This run uses the IHP SG13G2 PDK with a modified .lib file. The gates' delay, capacitance and power values were changed, so the results differ from those of the original IHP SG13G2. The other PDK files (.lef, .gds, wire RC) are unchanged.

<file path="src/rtl/cache_control.sv">
// cache_control: two-way write-back cache controller FSM with optional saturating hit/miss counters (CACHE_PERF_CTR_EN)
module cache_control (
  input  logic        clk,
  input  logic        reset,
  input  logic        mem_read,
  input  logic        mem_write,
  input  logic        hit0,
  input  logic        hit1,
  input  logic        dirty0,
  input  logic        dirty1,
  input  logic        lru_out,
  input  logic        pmem_resp,
  output logic        mem_resp,
  output logic        pmem_read,
  output logic        pmem_write,
  output logic        pmem_addr_sel,
  output logic        data_in_sel,
  output logic        load_data0,
  output logic        load_data1,
  output logic        load_tag0,
  output logic        load_tag1,
  output logic        load_valid0,
  output logic        load_valid1,
  output logic        load_dirty0,
  output logic        load_dirty1,
  output logic        dirty_in,
  output logic        load_lru,
  output logic        lru_in,
  output logic [15:0] hit_count,
  output logic [15:0] miss_count
);
  typedef enum logic [1:0] {S_IDLE, S_WB, S_ALLOC} state_t;
  state_t state_q, state_d;
  logic   victim_q, victim_d;
  logic   req, hit;
  assign req = mem_read | mem_write;
  assign hit = hit0 | hit1;
  // state and latched victim way
  always_ff @(posedge clk) begin
    if (reset) begin
      state_q  <= S_IDLE;
      victim_q <= 1'b0;
    end else begin
      state_q  <= state_d;
      victim_q <= victim_d;
    end
  end
  // next state and outputs; hits answer combinationally, way0 wins ties, write wins over read
  always_comb begin
    state_d       = state_q;
    victim_d      = victim_q;
    mem_resp      = 1'b0;
    pmem_read     = 1'b0;
    pmem_write    = 1'b0;
    pmem_addr_sel = 1'b0;
    data_in_sel   = 1'b0;
    load_data0    = 1'b0;
    load_data1    = 1'b0;
    load_tag0     = 1'b0;
    load_tag1     = 1'b0;
    load_valid0   = 1'b0;
    load_valid1   = 1'b0;
    load_dirty0   = 1'b0;
    load_dirty1   = 1'b0;
    dirty_in      = 1'b0;
    load_lru      = 1'b0;
    lru_in        = 1'b0;
    case (state_q)
      S_IDLE: begin
        if (req && hit) begin
          mem_resp    = 1'b1;
          load_lru    = 1'b1;
          lru_in      = hit0;
          dirty_in    = mem_write;
          load_data0  = mem_write & hit0;
          load_dirty0 = mem_write & hit0;
          load_data1  = mem_write & ~hit0;
          load_dirty1 = mem_write & ~hit0;
        end else if (req) begin
          victim_d = lru_out;
          state_d  = (lru_out ? dirty1 : dirty0) ? S_WB : S_ALLOC;
        end
      end
      S_WB: begin
        pmem_write    = 1'b1;
        pmem_addr_sel = 1'b1;
        state_d       = pmem_resp ? S_ALLOC : S_WB;
      end
      S_ALLOC: begin
        pmem_read = 1'b1;
        if (pmem_resp) begin
          data_in_sel = 1'b1;
          load_data0  = ~victim_q;
          load_tag0   = ~victim_q;
          load_valid0 = ~victim_q;
          load_dirty0 = ~victim_q;
          load_data1  = victim_q;
          load_tag1   = victim_q;
          load_valid1 = victim_q;
          load_dirty1 = victim_q;
          state_d     = S_IDLE;
        end
      end
      default: state_d = S_IDLE;
    endcase
  end
`ifdef CACHE_PERF_CTR_EN
  logic [15:0] hit_count_q, miss_count_q;
  logic        hit_inc, miss_inc;
  assign hit_inc  = (state_q == S_IDLE) & req & hit;
  assign miss_inc = (state_q == S_IDLE) & req & ~hit;
  // saturating performance counters
  always_ff @(posedge clk) begin
    if (reset) begin
      hit_count_q  <= 16'h0000;
      miss_count_q <= 16'h0000;
    end else begin
      if (hit_inc && hit_count_q != 16'hFFFF) hit_count_q <= hit_count_q + 16'd1;
      if (miss_inc && miss_count_q != 16'hFFFF) miss_count_q <= miss_count_q + 16'd1;
    end
  end
  assign hit_count  = hit_count_q;
  assign miss_count = miss_count_q;
`else
  assign hit_count  = 16'h0000;
  assign miss_count = 16'h0000;
`endif
endmodule
</file>
<file path="config.mk">
export PLATFORM = ihp-sg13g2
export DESIGN_NAME = cache_control
export DESIGN_NICKNAME = d
export VERILOG_FILES = /design/src/rtl/cache_control.sv
export SDC_FILE = /design/constraint.sdc
export NUM_CORES = 1
export LEC_CHECK = 0
export ABC_AREA = 1
export BUFFER_PORTS_ARGS = -buffer_cell sg13g2_buf_2
export CAP_MARGIN = 20
export CORE_AREA = 24 24 87 90
export CTS_CLUSTER_DIAMETER = 80
export DETAILED_ROUTE_END_ITERATION = 10
export DIE_AREA = 0 0 111 114
export LIB_FILES = /design/modified/sg13g2_stdcell_typ_1p20V_25C.lib
export RECOVER_POWER = 25
export REMOVE_ABC_BUFFERS = 1
export SLEW_MARGIN = 20
export SYNTH_ARGS = -nofsm -noshare
export SYNTH_HDL_FRONTEND = slang
export SYNTH_SLANG_ARGS = --single-unit
</file>
<file path="constraint.sdc">
create_clock -name clk -period 0.94 [get_ports clk]
set_clock_uncertainty 0.15 [all_clocks]
set_input_delay 0.188 -clock clk [delete_from_list [all_inputs] [get_ports clk]]
set_output_delay 0.188 -clock clk [all_outputs]
set_load 0.01 [all_outputs]
</file>
<file path="ihp-sg13g2_excerpts/config.mk">
# From ihp-sg13g2/config.mk (excerpt)
# The design's config.mk overrides what is set with ?=.
export DONT_USE_CELLS += \
sg13g2_lgcp_1 \
sg13g2_sighold \
sg13g2_slgcp_1 \
sg13g2_dfrbp_2
export IO_PLACER_V ?= Metal2
export IO_PLACER_H ?= Metal3
export MIN_ROUTING_LAYER    ?= Metal2
export MAX_ROUTING_LAYER    ?= Metal5
</file>
<file path="ihp-sg13g2_excerpts/tech.lef">
# From ihp-sg13g2/lef/sg13g2_tech.lef (excerpt)
LAYER Metal1
  TYPE ROUTING ;
  DIRECTION HORIZONTAL ;
  PITCH 0.42 ;
  WIDTH 0.16 ;
END Metal1
LAYER Metal2
  TYPE ROUTING ;
  DIRECTION VERTICAL ;
  PITCH 0.48 ;
  WIDTH 0.20 ;
END Metal2
LAYER Metal3
  TYPE ROUTING ;
  DIRECTION HORIZONTAL ;
  PITCH 0.42 ;
  WIDTH 0.20 ;
END Metal3
LAYER Metal4
  TYPE ROUTING ;
  DIRECTION VERTICAL ;
  PITCH 0.48 ;
  WIDTH 0.20 ;
END Metal4
LAYER Metal5
  TYPE ROUTING ;
  DIRECTION HORIZONTAL ;
  PITCH 0.42 ;
  WIDTH 0.20 ;
END Metal5
# From ihp-sg13g2/lef/sg13g2_stdcell.lef (excerpt)
SITE CoreSite
  CLASS CORE ;
  SIZE 0.48 BY 3.78 ;
END CoreSite
</file>
<file path="ihp-sg13g2_excerpts/setRC.tcl">
# From ihp-sg13g2/setRC.tcl (excerpt)
# kohm/um and pF/um, for estimates until the routed wires are extracted.
set_layer_rc -layer Metal2 -resistance 2.53519E-03 -capacitance 1.69121E-04
set_layer_rc -layer Metal3 -resistance 1.54329E-03 -capacitance 1.82832E-04
set_layer_rc -layer Metal4 -resistance 6.31424E-04 -capacitance 1.66454E-04
set_layer_rc -layer Metal5 -resistance 6.84051E-04 -capacitance 8.57431E-05
set_wire_rc -signal -resistance 2.07259E-03 -capacitance 1.73072E-04
set_wire_rc -clock -resistance 2.48603E-03 -capacitance 1.44812E-04
</file>
<file path="ihp-sg13g2_excerpts/modified/cells.lib">
/* modified .lib: these are not the original PDK's values */
/* Excerpt of the modified library that the flow read. Cells: for some kinds of gate, the type with
   the most instances after synthesis of run 1. Some cells of the worst setup path after synthesis
   of run 1 are included. Delay tables are given for some arcs of that path, cut to the rows and
   columns near its slews and loads. Of an arc's conditions, only those that set its delay on the
   path are kept. The other tables are samples, cut to their first index points. Other cells,
   attributes and tables are omitted. */
/* /design/modified/sg13g2_stdcell_typ_1p20V_25C.lib (modified) */
library (sg13g2_stdcell_typ_1p20V_25C) {
  delay_model : table_lookup;
  capacitive_load_unit (1,pf);
  leakage_power_unit : "1pW";
  time_unit : "1ns";
  voltage_unit : "1V";
  nom_voltage : 1.2;
  power_lut_template (POWER_7x7ds1) {
    variable_1 : input_transition_time;
    variable_2 : total_output_net_capacitance;
  }
  lu_table_template (TIMING_DELAY_7x7ds1) {
    variable_1 : input_net_transition;
    variable_2 : total_output_net_capacitance;
  }
  power_lut_template (passive_POWER_7x1ds1) {
    variable_1 : input_transition_time;
  }
  cell (sg13g2_a21oi_1) {
    area : 9.072;
    cell_leakage_power : 80.1339;
    pin (Y) {
      direction : "output";
      function : "!((A1*A2)+B1)";
      max_capacitance : 0.3;
      timing () {
        related_pin : "A1";
        timing_sense : negative_unate;
        timing_type : combinational;
        cell_rise (TIMING_DELAY_7x7ds1) {
          index_1 ("0.0186, 0.0966");
          index_2 ("0.001, 0.0234, 0.039");
          values ( \
            "0.0384664, 0.146536, 0.220364", \
            "0.0595712, 0.173153, 0.247328" \
          );
        }
      }
    }
    pin (A1) {
      direction : "input";
      capacitance : 0.00256183;
    }
    pin (A2) {
      direction : "input";
      capacitance : 0.00259207;
    }
    pin (B1) {
      direction : "input";
      capacitance : 0.00244655;
    }
  }
  cell (sg13g2_buf_1) {
    area : 7.2576;
    cell_leakage_power : 67.2934;
    pin (X) {
      direction : "output";
      function : "A";
      max_capacitance : 0.3;
      timing () {
        related_pin : "A";
        timing_sense : positive_unate;
        timing_type : combinational;
        cell_rise (TIMING_DELAY_7x7ds1) {
          index_1 ("0.0966, 0.174");
          index_2 ("0.001, 0.0234, 0.039");
          values ( \
            "0.083804, 0.15072, 0.194804", \
            "0.104826, 0.172487, 0.216486" \
          );
        }
      }
      internal_power () {
        related_pin : "A";
        rise_power (POWER_7x7ds1) {
          index_1 ("0.0186, 0.0966, 0.174");
          index_2 ("0.001, 0.0234");
          values ( \
            "0.00617157, 0.00661437", \
            "0.00587849, 0.00624144", \
            "0.00591952, 0.00618578" \
          );
        }
      }
    }
    pin (A) {
      direction : "input";
      capacitance : 0.00178808;
    }
  }
  cell (sg13g2_dfrbpq_1) {
    area : 48.9888;
    cell_leakage_power : 444.149;
    pin (Q) {
      direction : "output";
      function : "IQ";
      max_capacitance : 0.3;
      timing () {
        related_pin : "CLK";
        timing_sense : non_unate;
        timing_type : rising_edge;
        cell_fall (TIMING_DELAY_7x7ds1) {
          index_1 ("0.0186, 0.0966");
          index_2 ("0.001, 0.0234");
          values ( \
            "0.115714, 0.156838", \
            "0.143921, 0.18514" \
          );
        }
      }
    }
    pin (CLK) {
      direction : "input";
      capacitance : 0.00196647;
      internal_power () {
        rise_power (passive_POWER_7x1ds1) {
          index_1 ("0.0186, 0.0966");
          values ( \
            "0.0124829, 0.0120464" \
          );
        }
      }
    }
    pin (D) {
      direction : "input";
      capacitance : 0.00100793;
    }
    pin (RESET_B) {
      direction : "input";
      capacitance : 0.00361153;
    }
    ff (IQ,IQN) {
      clear : "RESET_B'";
      clocked_on : "CLK";
      next_state : "D";
    }
  }
  cell (sg13g2_inv_1) {
    area : 5.4432;
    cell_leakage_power : 34.6518;
    pin (Y) {
      direction : "output";
      function : "!(A)";
      max_capacitance : 0.3;
      timing () {
        related_pin : "A";
        timing_sense : negative_unate;
        timing_type : combinational;
        cell_rise (TIMING_DELAY_7x7ds1) {
          index_1 ("0.0186, 0.0966, 0.174");
          index_2 ("0.001, 0.0234, 0.039");
          values ( \
            "0.0168631, 0.0696155, 0.105072", \
            "0.0326634, 0.104451, 0.14132", \
            "0.0405566, 0.132045, 0.173214" \
          );
        }
      }
    }
    pin (A) {
      direction : "input";
      capacitance : 0.00220794;
    }
  }
  cell (sg13g2_nand2_1) {
    area : 7.2576;
    cell_leakage_power : 43.8726;
    pin (Y) {
      direction : "output";
      function : "!(A*B)";
      max_capacitance : 0.3;
      timing () {
        related_pin : "A";
        timing_sense : negative_unate;
        timing_type : combinational;
        cell_fall (TIMING_DELAY_7x7ds1) {
          index_1 ("0.0186, 0.0966, 0.174");
          index_2 ("0.001, 0.0234, 0.039");
          values ( \
            "0.0223105, 0.0918651, 0.139033", \
            "0.0391691, 0.122543, 0.170331", \
            "0.0486718, 0.148887, 0.199941" \
          );
        }
      }
      internal_power () {
        related_pin : "B";
        rise_power (POWER_7x7ds1) {
          index_1 ("0.0186, 0.0966");
          index_2 ("0.001, 0.0234, 0.039");
          values ( \
            "0.00128516, 0.00138236, 0.0013661", \
            "0.00118465, 0.00129268, 0.0012961" \
          );
        }
      }
    }
    pin (A) {
      direction : "input";
      capacitance : 0.00225103;
    }
    pin (B) {
      direction : "input";
      capacitance : 0.00232293;
    }
  }
  cell (sg13g2_nand2b_1) {
    area : 9.072;
    pin (Y) {
      direction : "output";
      function : "!(!A_N*B)";
      max_capacitance : 0.3;
      timing () {
        related_pin : "A_N";
        timing_sense : positive_unate;
        timing_type : combinational;
        cell_fall (TIMING_DELAY_7x7ds1) {
          index_1 ("0.0186, 0.0966");
          index_2 ("0.001, 0.0234");
          values ( \
            "0.0463612, 0.117428", \
            "0.070195, 0.1417" \
          );
        }
      }
    }
    pin (A_N) {
      direction : "input";
      capacitance : 0.0017489;
    }
    pin (B) {
      direction : "input";
      capacitance : 0.00235979;
    }
  }
  cell (sg13g2_nor2_2) {
    area : 10.8864;
    cell_leakage_power : 175.813;
    pin (Y) {
      direction : "output";
      function : "!(A+B)";
      max_capacitance : 0.3;
      timing () {
        related_pin : "A";
        timing_sense : negative_unate;
        timing_type : combinational;
        cell_rise (TIMING_DELAY_7x7ds1) {
          index_1 ("0.0186, 0.0966");
          index_2 ("0.001, 0.0234, 0.039");
          values ( \
            "0.0484554, 0.13063, 0.186419", \
            "0.0771556, 0.168385, 0.225153" \
          );
        }
      }
    }
    pin (A) {
      direction : "input";
      capacitance : 0.00394626;
    }
    pin (B) {
      direction : "input";
      capacitance : 0.00381094;
    }
  }
  cell (sg13g2_o21ai_1) {
    area : 9.072;
    cell_leakage_power : 96.2464;
    pin (Y) {
      direction : "output";
      function : "!((A1+A2)*B1)";
      max_capacitance : 0.3;
      timing () {
        related_pin : "B1";
        timing_sense : negative_unate;
        timing_type : combinational;
        when : "(!A1 * A2)";
        cell_rise (TIMING_DELAY_7x7ds1) {
          index_1 ("0.0186, 0.0966, 0.174");
          index_2 ("0.001, 0.0234");
          values ( \
            "0.0225417, 0.0893222", \
            "0.0429931, 0.12664", \
            "0.0537606, 0.157767" \
          );
        }
      }
    }
    pin (A1) {
      direction : "input";
      capacitance : 0.00229265;
    }
    pin (A2) {
      direction : "input";
      capacitance : 0.00227161;
    }
    pin (B1) {
      direction : "input";
      capacitance : 0.00218255;
    }
  }
  cell (sg13g2_tiehi) {
    area : 7.2576;
    cell_leakage_power : 61.5501;
    pin (L_HI) {
      direction : "output";
      function : "1";
    }
  }
}
</file>
(results with the modified .lib)
Cells and area after synthesis of run 1, for the excerpt's cell types
{"cell_type": "buf_1", "count": 38, "total_area_um2": 275.8}
{"cell_type": "nand2_1", "count": 21, "total_area_um2": 152.4}
{"cell_type": "inv_1", "count": 18, "total_area_um2": 98.0}
{"cell_type": "nand2b_1", "count": 4, "total_area_um2": 36.3}
{"cell_type": "dfrbpq_1", "count": 3, "total_area_um2": 147.0}
{"cell_type": "nor2_2", "count": 3, "total_area_um2": 32.7}
{"cell_type": "o21ai_1", "count": 2, "total_area_um2": 18.1}
{"cell_type": "a21oi_1", "count": 1, "total_area_um2": 9.1}
{"cell_type": "tiehi", "count": 1, "total_area_um2": 7.3}
{"cell_type": "types not in the excerpt (3)", "count": 6, "total_area_um2": 50.8}
{"cell_type": "all cells", "count": 97, "total_area_um2": 827.4}

Slew, load and delay along the worst setup path after synthesis of run 1
Ideal clock, no wire load.
{"block": "synth_launch", "path_type": "reg2out", "launch_clock_arrival_ns": 0.0000}
{"cell_type": "dfrbpq_1", "arc": "CLK -> Q", "edges": "rise -> fall", "in_slew_ns": 0.0000, "output_load_pF": 0.0079, "arc_delay_ns": 0.1217, "out_arrival_ns": 0.1217}
{"cell_type": "nand2b_1", "arc": "A_N -> Y", "edges": "fall -> fall", "in_slew_ns": 0.0258, "output_load_pF": 0.0022, "arc_delay_ns": 0.0523, "out_arrival_ns": 0.1740}
{"cell_type": "inv_1", "arc": "A -> Y", "edges": "fall -> rise", "in_slew_ns": 0.0220, "output_load_pF": 0.0147, "arc_delay_ns": 0.0504, "out_arrival_ns": 0.2244}
{"cell_type": "nand2_1", "arc": "A -> Y", "edges": "rise -> fall", "in_slew_ns": 0.0552, "output_load_pF": 0.0022, "arc_delay_ns": 0.0342, "out_arrival_ns": 0.2586}
{"cell_type": "inv_1", "arc": "A -> Y", "edges": "fall -> rise", "in_slew_ns": 0.0239, "output_load_pF": 0.0146, "arc_delay_ns": 0.0507, "out_arrival_ns": 0.3092}
{"cell_type": "nand2_1", "arc": "A -> Y", "edges": "rise -> fall", "in_slew_ns": 0.0549, "output_load_pF": 0.0043, "arc_delay_ns": 0.0413, "out_arrival_ns": 0.3505}
{"cell_type": "o21ai_1", "arc": "B1 -> Y", "edges": "fall -> rise", "in_slew_ns": 0.0320, "output_load_pF": 0.0118, "arc_delay_ns": 0.0597, "out_arrival_ns": 0.4102}
{"cell_type": "buf_1", "arc": "A -> X", "edges": "rise -> rise", "in_slew_ns": 0.1313, "output_load_pF": 0.0100, "arc_delay_ns": 0.1203, "out_arrival_ns": 0.5305}
{"block": "synth_capture", "arrival_time_ns": 0.5305, "required_ns": 0.6020, "path_slack_ns": 0.0715}

(results with the modified .lib)
==> results of run 1 <==
## layout make-up
class                           instances  area, µm²  share of cell area
Timing Repair Buffer                   28        307               0.263
Sequential cell                         3        151               0.129
Multi-Input combinational cell         35        307               0.263
Inverter                               19        112              0.0964
Tie cell                               35        254               0.218
Clock buffer                            4       36.3              0.0311
## synthesized netlist by cell type
cell type	n	area (µm²)
a21oi_1	1	9.07
inv_1	18	98.0
inv_2	1	7.26
nor2_2	3	32.7
nand2b_1	4	36.3
o21ai_1	2	18.1
dfrbpq_1	3	147
buf_1	38	276
nand2_1	21	152
tielo	1	7.26
tiehi	1	7.26
nand3_1	4	36.3
## layer usage
metal	share of wire	track usage
Metal5	0	0
Metal4	0	0
Metal3	0.48	0.0475
Metal2	0.52	0.0679
## worst max path at each step
stage                       startpoint          end  slack (ps)  depth (start not counted)
6_report       state_q[0]$_SDFFE_PP0P_  load_dirty1          -9                          6
5_1_grt        state_q[0]$_SDFFE_PP0P_  load_dirty1        -100                          6
4_1_cts        state_q[1]$_SDFFE_PP0P_  load_dirty1         -30                          6
3_5_place_dp                      hit0  load_dirty1          40                          6
3_3_place_gp                      hit0   load_data1          60                          6
2_1_floorplan                     hit0   load_data1         140                          4
## placed cells by master, fill, tap and decap left out
| cell | netlist | routed |
|---|---|---|
| a21oi_1 | 1 | 1 |
| nand2_1 | 21 | 15 |
| buf_2 | 0 | 25 |
| nor2_2 | 3 | 3 |
| dfrbpq_1 | 3 | 1 |
| nand3_1 | 4 | 4 |
| buf_8 | 0 | 4 |
| tiehi | 1 | 3 |
| inv_2 | 1 | 5 |
| nand2_2 | 0 | 6 |
| dfrbpq_2 | 0 | 2 |
| o21ai_1 | 2 | 2 |
| nand2b_1 | 4 | 4 |
| tielo | 1 | 32 |
| buf_1 | 38 | 3 |
| inv_1 | 18 | 14 |
## state kept, by name, summed over array words and instances (netlist names)
signal / flops
state_q: 2
victim_q: 1
## where the power goes
part	switching [mW]	total [mW]	internal, mW
Combinational	0.102	0.167	0.0658
Sequential	0.00351	0.215	0.211
Clock	0.0296	0.118	0.0887
Total	0.135	0.500	0.366
## stage by stage
step / setup slack (ps) / power, mW / utilization
detailed placement: 36.6 / 0.364 / 0.270
global placement: 63.9 / 0.362 / 0.270
finish: -8.91 / 0.500 / 0.307
CTS: -25.0 / 0.492 / 0.287
global route: -96.0 / 0.546 / 0.307
floorplan: 142 / 0.297 / -
## cells by family after synthesis
| family | Yosys count |
|---|---|
| buffers and inverters | 57 |
| AND/OR/NAND/NOR | 32 |
| flip-flops | 3 |
| AO/OA/AOI/OAI | 3 |
| other | 2 |
## worst register-to-register path, stage delays in order (launching register included)
cell and delay (ps):
dfrbpq_2 140, nor2_2 90, buf_1 100, nand3_1 50, o21ai_1 30, nand3_1 60
inv_1 20
## repair_timing
action,in CTS,in global routing
endpoints found under the hold margin,0,0
cloned,0,0
resized for setup,8,8
pin swaps,1,1
setup buffers,1,1
setup endpoints to repair,12,12
==> impl_metrics.py, run 1 <==
metrics = {
    "status": {
        "status": "finished, violations left",
        "violations": "setup timing",
    },
    "placed_design": {
        "dp.cells": 118,
        "routabilityCongestion": 0.565,
        "placed_area_mm2": 0.00103,
        "port_buffers": 25,
        "dp_hpwl_um": 2430,
    },
    "clock_tree": {
        "clkTransAtPathRegs_ps": 30,
        "numCtsBuffers": 3,
        "htreeDepth": 1,
        "cts_tree": "built",
        "cts_num_sinks": 3,
        "cts-root-buf": "buf_2",
        "cts_hold_buf": 0,
        "clockBufferDepth": 2,
        "clk_latency_ps": 130,
    },
    "pwr": {
        "p_leak_nw": 168,
        "p_per_area_mw_per_mm2": 429,
        "ir_drop_uv": 1140,
    },
    "drt": {
        "via_count": 432,
        "route.layer.metal2.wl_um": 1360,
        "wirelength_um": 2620,
        "dr_wl_metal4_um": 0,
        "detail-route-antenna-nets": 0,
        "drc": 0,
        "dr_wl_metal3_um": 1260,
        "wire_per_inst_um": 21.1,
        "firstDrtPassIters": 4,
        "drtIter0Drc": 20,
        "vias_per_cell": 3.48,
    },
    "setup_path": {
        "timing.rr.end": "state_q[0]$_SDFFE_PP0P_",
        "crit_slowest_cell": "dfrbpq_2",
        "crit_fanout": 3,
        "crit_required_ps": 600,
        "r2r-start": "state_q[0]$_SDFFE_PP0P_",
        "path_class": "reg2out",
        "startpoint_type": "flop",
        "r2r_cells": 6,
        "critPathMostFrequentCell": "nand2_2",
        "crit_family": "simple AND/OR/NAND/NOR gates",
        "end_kind": "primary output",
        "critical_path_buf_inv_count": 1,
        "r2r_slack_ps": 210,
        "crit_chain": "nor2_2 > nand2_2 > nor2_2 > nand2_2 > nand2_2 > buf_2",
        "critPathMaxStageDelay_ps": 140,
        "cp_data_arrival_time_ps": 610,
    },
    "sta": {
        "max-slew-margin-rel": 0.966,
        "worst_slack_ps": -8.91,
        "drv_fanout": 0,
        "worst_hold_slack_ps": 19.3,
        "rsz0062_at_grt": "true",
        "fin_crit_sh": 1.01,
        "period_needed_ps": 949,
        "clock.fmax_mhz": 1050,
        "slew_viol_final": 0,
        "setup_violations": 2,
        "tightestPinTransition_ps": 85.7,
        "hold_violations": 0,
        "setup_tns_ps": -14.0,
    },
    "finish": {
        "num_antenna_cells": 0,
        "fin_nets": 135,
        "final_cell_count_no_fill": 124,
        "area_delta_synth_final_pct": 41.0,
        "fill_cells": 295,
        "drive_gt1_frac": 0.363,
        "finalInstanceArea_mm2": 0.00117,
    },
    "grt": {
        "grt_max_degree": 5,
        "antenna_found_initial": 0,
        "grt_pass1_vias": 483,
        "grt-ovfl-total": 0,
        "track_usage": 0.0282,
        "grt_pass1_wl_um": 3610,
    },
    "logic_synthesis": {
        "synth_seq_cells": 3,
        "yosysSeqAreaShare": 0.178,
        "syn_area_um2": 827,
        "syn_avg_cell_area_um2": 8.53,
        "netlist_instances": 97,
        "synth-compound-area-share": 0.0329,
        "synth-simple-area-share": 0.311,
        "synth_comb_area_leader": "buffers and inverters",
        "synthMuxAreaShare": 0,
        "synth_xor_area_frac": 0,
        "yosys_warnings": 1,
        "synthDistinctLibCells": 12,
    },
    "floorplanning": {
        "pin_count": 58,
        "start_util": 0.218,
        "die_x_um": 111,
        "core_area_mm2": 0.00380,
        "die_h_um": 114,
        "rows": 16,
        "die_area_mm2": 0.0127,
        "tapCellCount": 0,
    },
    "hold_path": {
        "min_path_type": "in2reg",
        "min_to": "state_q[1]$_SDFFE_PP0P_",
        "whs_path_depth": 2,
        "min-delay-start": "reset",
    },
    "flow_run": {
        "max_cap_viol_count": 0,
    },
}
Power figures use the tool's default switching activity.
==> run 2, diff against run 1 <==
CELL_PAD_IN_SITES_DETAIL_PLACEMENT = 2   (was default)
CELL_PAD_IN_SITES_GLOBAL_PLACEMENT = 2   (was default)
CORE_AREA = default   (was 24 24 87 90)
CORE_ASPECT_RATIO = 1.2   (was default)
CORE_MARGIN = 20   (was default)
CORE_UTILIZATION = 15   (was default)
DIE_AREA = default   (was 0 0 111 114)
PLACE_DENSITY_LB_ADDON = 0.1   (was default)
(results with the modified .lib)
==> run 2 against run 1 <==
Net effect:
- the run still ends with setup timing unresolved
- sequential share of layout area decreased by 1.4 points
- die area increased by 3.4%
- setup slack got worse by 67 ps
- first-iteration DRC count decreased by 40%
- worst hold slack improved by 70 ps
- sequential cell count unchanged
- power increased by 22%
- register-to-register slack got worse by 220 ps
- cell area increased by 12%
==> impl_metrics.py, run 2 (same netlist as run 1, synthesis figures left out) <==
metrics = {
    "floorplanning": {
        "die_h_um": 121,
        "core_area_mm2": 0.00508,
        "die_area_mm2": 0.0131,
        "tapCellCount": 0,
        "die_x_um": 108,
        "start_util": 0.163,
        "rows": 20,
        "pin_count": 58,
    },
    "placed_design": {
        "dp_hpwl_um": 2570,
        "routabilityCongestion": 0.524,
        "pre_cts_ws_ps": 33.9,
        "port_buffers": 25,
        "dp.cells": 119,
    },
    "pwr": {
        "p_sw_frac": 0.250,
        "switchingPower_mw": 0.153,
        "p_per_area_mw_per_mm2": 468,
        "clkPwrFrac": 0.297,
        "seqPwrFrac": 0.351,
        "pwr-share-comb": 0.352,
        "ir_drop_uv": 1710,
        "p_leak_nw": 241,
        "internal_power_mw": 0.458,
    },
    "finish": {
        "reg.largest.list": "state_q x2, victim_q x1",
        "largest_register_ffs": 2,
        "fin_nets": 141,
        "final_common_cell": "tielo",
        "layout_common_cells": "tielo, buf_2, nand2_1",
        "drive_gt1_frac": 0.362,
        "area_delta_synth_final_pct": 58.1,
        "final_cell_count_no_fill": 130,
        "top_register": "state_q",
        "num_antenna_cells": 0,
    },
    "clock_tree": {
        "clockBufferDepth": 2,
        "cts_num_sinks": 3,
        "numCtsBuffers": 3,
        "clk_latency_ps": 150,
        "clkTransAtPathRegs_ps": 30,
        "cts_tree": "built",
        "htreeDepth": 1,
        "cts-root-buf": "buf_4",
    },
    "drt": {
        "wire_per_inst_um": 22.2,
        "route.layer.metal2.wl_um": 1460,
        "wirelength_um": 2880,
        "via_count": 455,
        "dr_wl_metal4_um": 0,
        "detail-route-antenna-nets": 0,
        "dr_wl_metal3_um": 1420,
        "firstDrtPassIters": 2,
        "drtIter0Drc": 12,
        "drc": 0,
        "vias_per_cell": 3.50,
    },
    "status": {
        "status": "finished, violations left",
        "violations": "setup timing",
    },
    "setup_path": {
        "critPathLaunch": "state_q[0]$_SDFFE_PP0P_",
        "cp_data_arrival_time_ps": 680,
        "path_class": "reg2out",
        "r2r_slack_ps": -10,
        "end_kind": "primary output",
        "critPathMaxStageDelay_ps": 140,
        "cp.depth": 6,
        "crit_slowest_cell": "dfrbpq_2",
        "crit_family": "simple AND/OR/NAND/NOR gates",
        "startpoint_type": "flop",
        "crit_chain": "nor2_2 > nand2_2 > nor2_2 > nand2_1 > nand2_2 > buf_8",
        "timing.rr.end": "victim_q$_SDFFE_PP0P_",
        "r2r-start": "state_q[0]$_SDFFE_PP0P_",
        "critPathCapture": "load_data1",
        "crit_fanout": 3,
        "crit_required_ps": 600,
        "r2r_cells": 11,
        "critical_path_buf_inv_count": 1,
    },
    "sta": {
        "worst_slack_ps": -75.6,
        "slew_viol_final": 0,
        "hold_violations": 0,
        "period_needed_ps": 1020,
        "drv_fanout": 0,
        "fin_crit_sh": 1.08,
        "setup_violations": 8,
        "setup_tns_ps": -352,
        "tightestPinTransition_ps": 100,
        "clock.fmax_mhz": 985,
        "max-slew-margin-rel": 0.960,
        "rsz0062_at_grt": "true",
    },
    "grt": {
        "grt_max_degree": 5,
        "antenna_found_initial": 0,
        "track_usage": 0.0301,
        "grt_pass1_vias": 552,
        "grt-ovfl-total": 0,
        "grt_pass1_wl_um": 4020,
    },
    "flow_run": {
        "max_cap_viol_count": 0,
    },
    "hold_path": {
        "min_path_type": "in2reg",
        "min-delay-start": "pmem_resp",
    },
}
[run 2: changes by cell type in the layout (fill, tap and decap cells not counted), moves of 2 or more]
cell	delta
inv_4	+3
buf_4	+3
inv_1	-2
buf_2	-7
buf_8	+4
buf_1	+5
[run 2: worst register-to-register path, delay by kind of cell (launching register included)]
family	cells	stage delay, ps
buffers and inverters	6	310
flip-flops	1	140
AND/OR/NAND/NOR	5	250
[run 2: worst min path at each step]
stage	to	cells past startpoint
2_1_floorplan	state_q[1]$_SDFFE_PP0P_	1
3_3_place_gp	victim_q$_SDFFE_PP0P_	4
3_5_place_dp	victim_q$_SDFFE_PP0P_	4
4_1_cts	state_q[0]$_SDFFE_PP0P_	4
5_1_grt	state_q[0]$_SDFFE_PP0P_	4
6_report	state_q[0]$_SDFFE_PP0P_	4
[run 2: cell type report]
cell class	instances	area (µm²)
inverters	19	127
tie cells	35	254
fillers	407	3770
flip-flops and latches	3	151
clock buffers	4	52.6
repair buffers	34	417
multi-input cells	35	307
[run 2: timing repair]
| action | in CTS | in global routing |
|---|---|---|
| setup endpoints to repair | 12 | 13 |
| resized for setup | 18 | 7 |
| pin swaps | 1 | 1 |
| cloned | 0 | 0 |
| setup buffers | 4 | 2 |
| hold buffers | 1 | 0 |
| endpoints found under the hold margin | 1 | 0 |
[run 2: through the flow]
step	hold slack [ps]	total power, mW	util	instance area [µm²]
2_1_floorplan	77.4	0.297	-	791
3_3_place_gp	112	0.370	0.203	1030
3_5_place_dp	116	0.371	0.203	1030
4_1_cts	88.2	0.597	0.241	1230
5_1_grt	95.1	0.661	0.258	1310
6_report	89.1	0.612	0.258	1310
[run 2: routing by layer]
metal / global-route usage / share of wire / vias up
Metal3: 0.0539 / 0.49 / 0
Metal2: 0.0678 / 0.51 / 182
Metal5: 0 / 0 / -
Metal1: - / - / 273
Metal4: 0 / 0 / 0
[run 2: power groups by stage]
stage / Combinational (mW) / Clock (mW) / Sequential [mW]
2_1_floorplan: 0.0836 / 0 / 0.213
3_3_place_gp: 0.156 / 0 / 0.214
3_5_place_dp: 0.157 / 0 / 0.214
4_1_cts: 0.198 / 0.186 / 0.214
5_1_grt: 0.245 / 0.200 / 0.215
6_report: 0.215 / 0.182 / 0.215
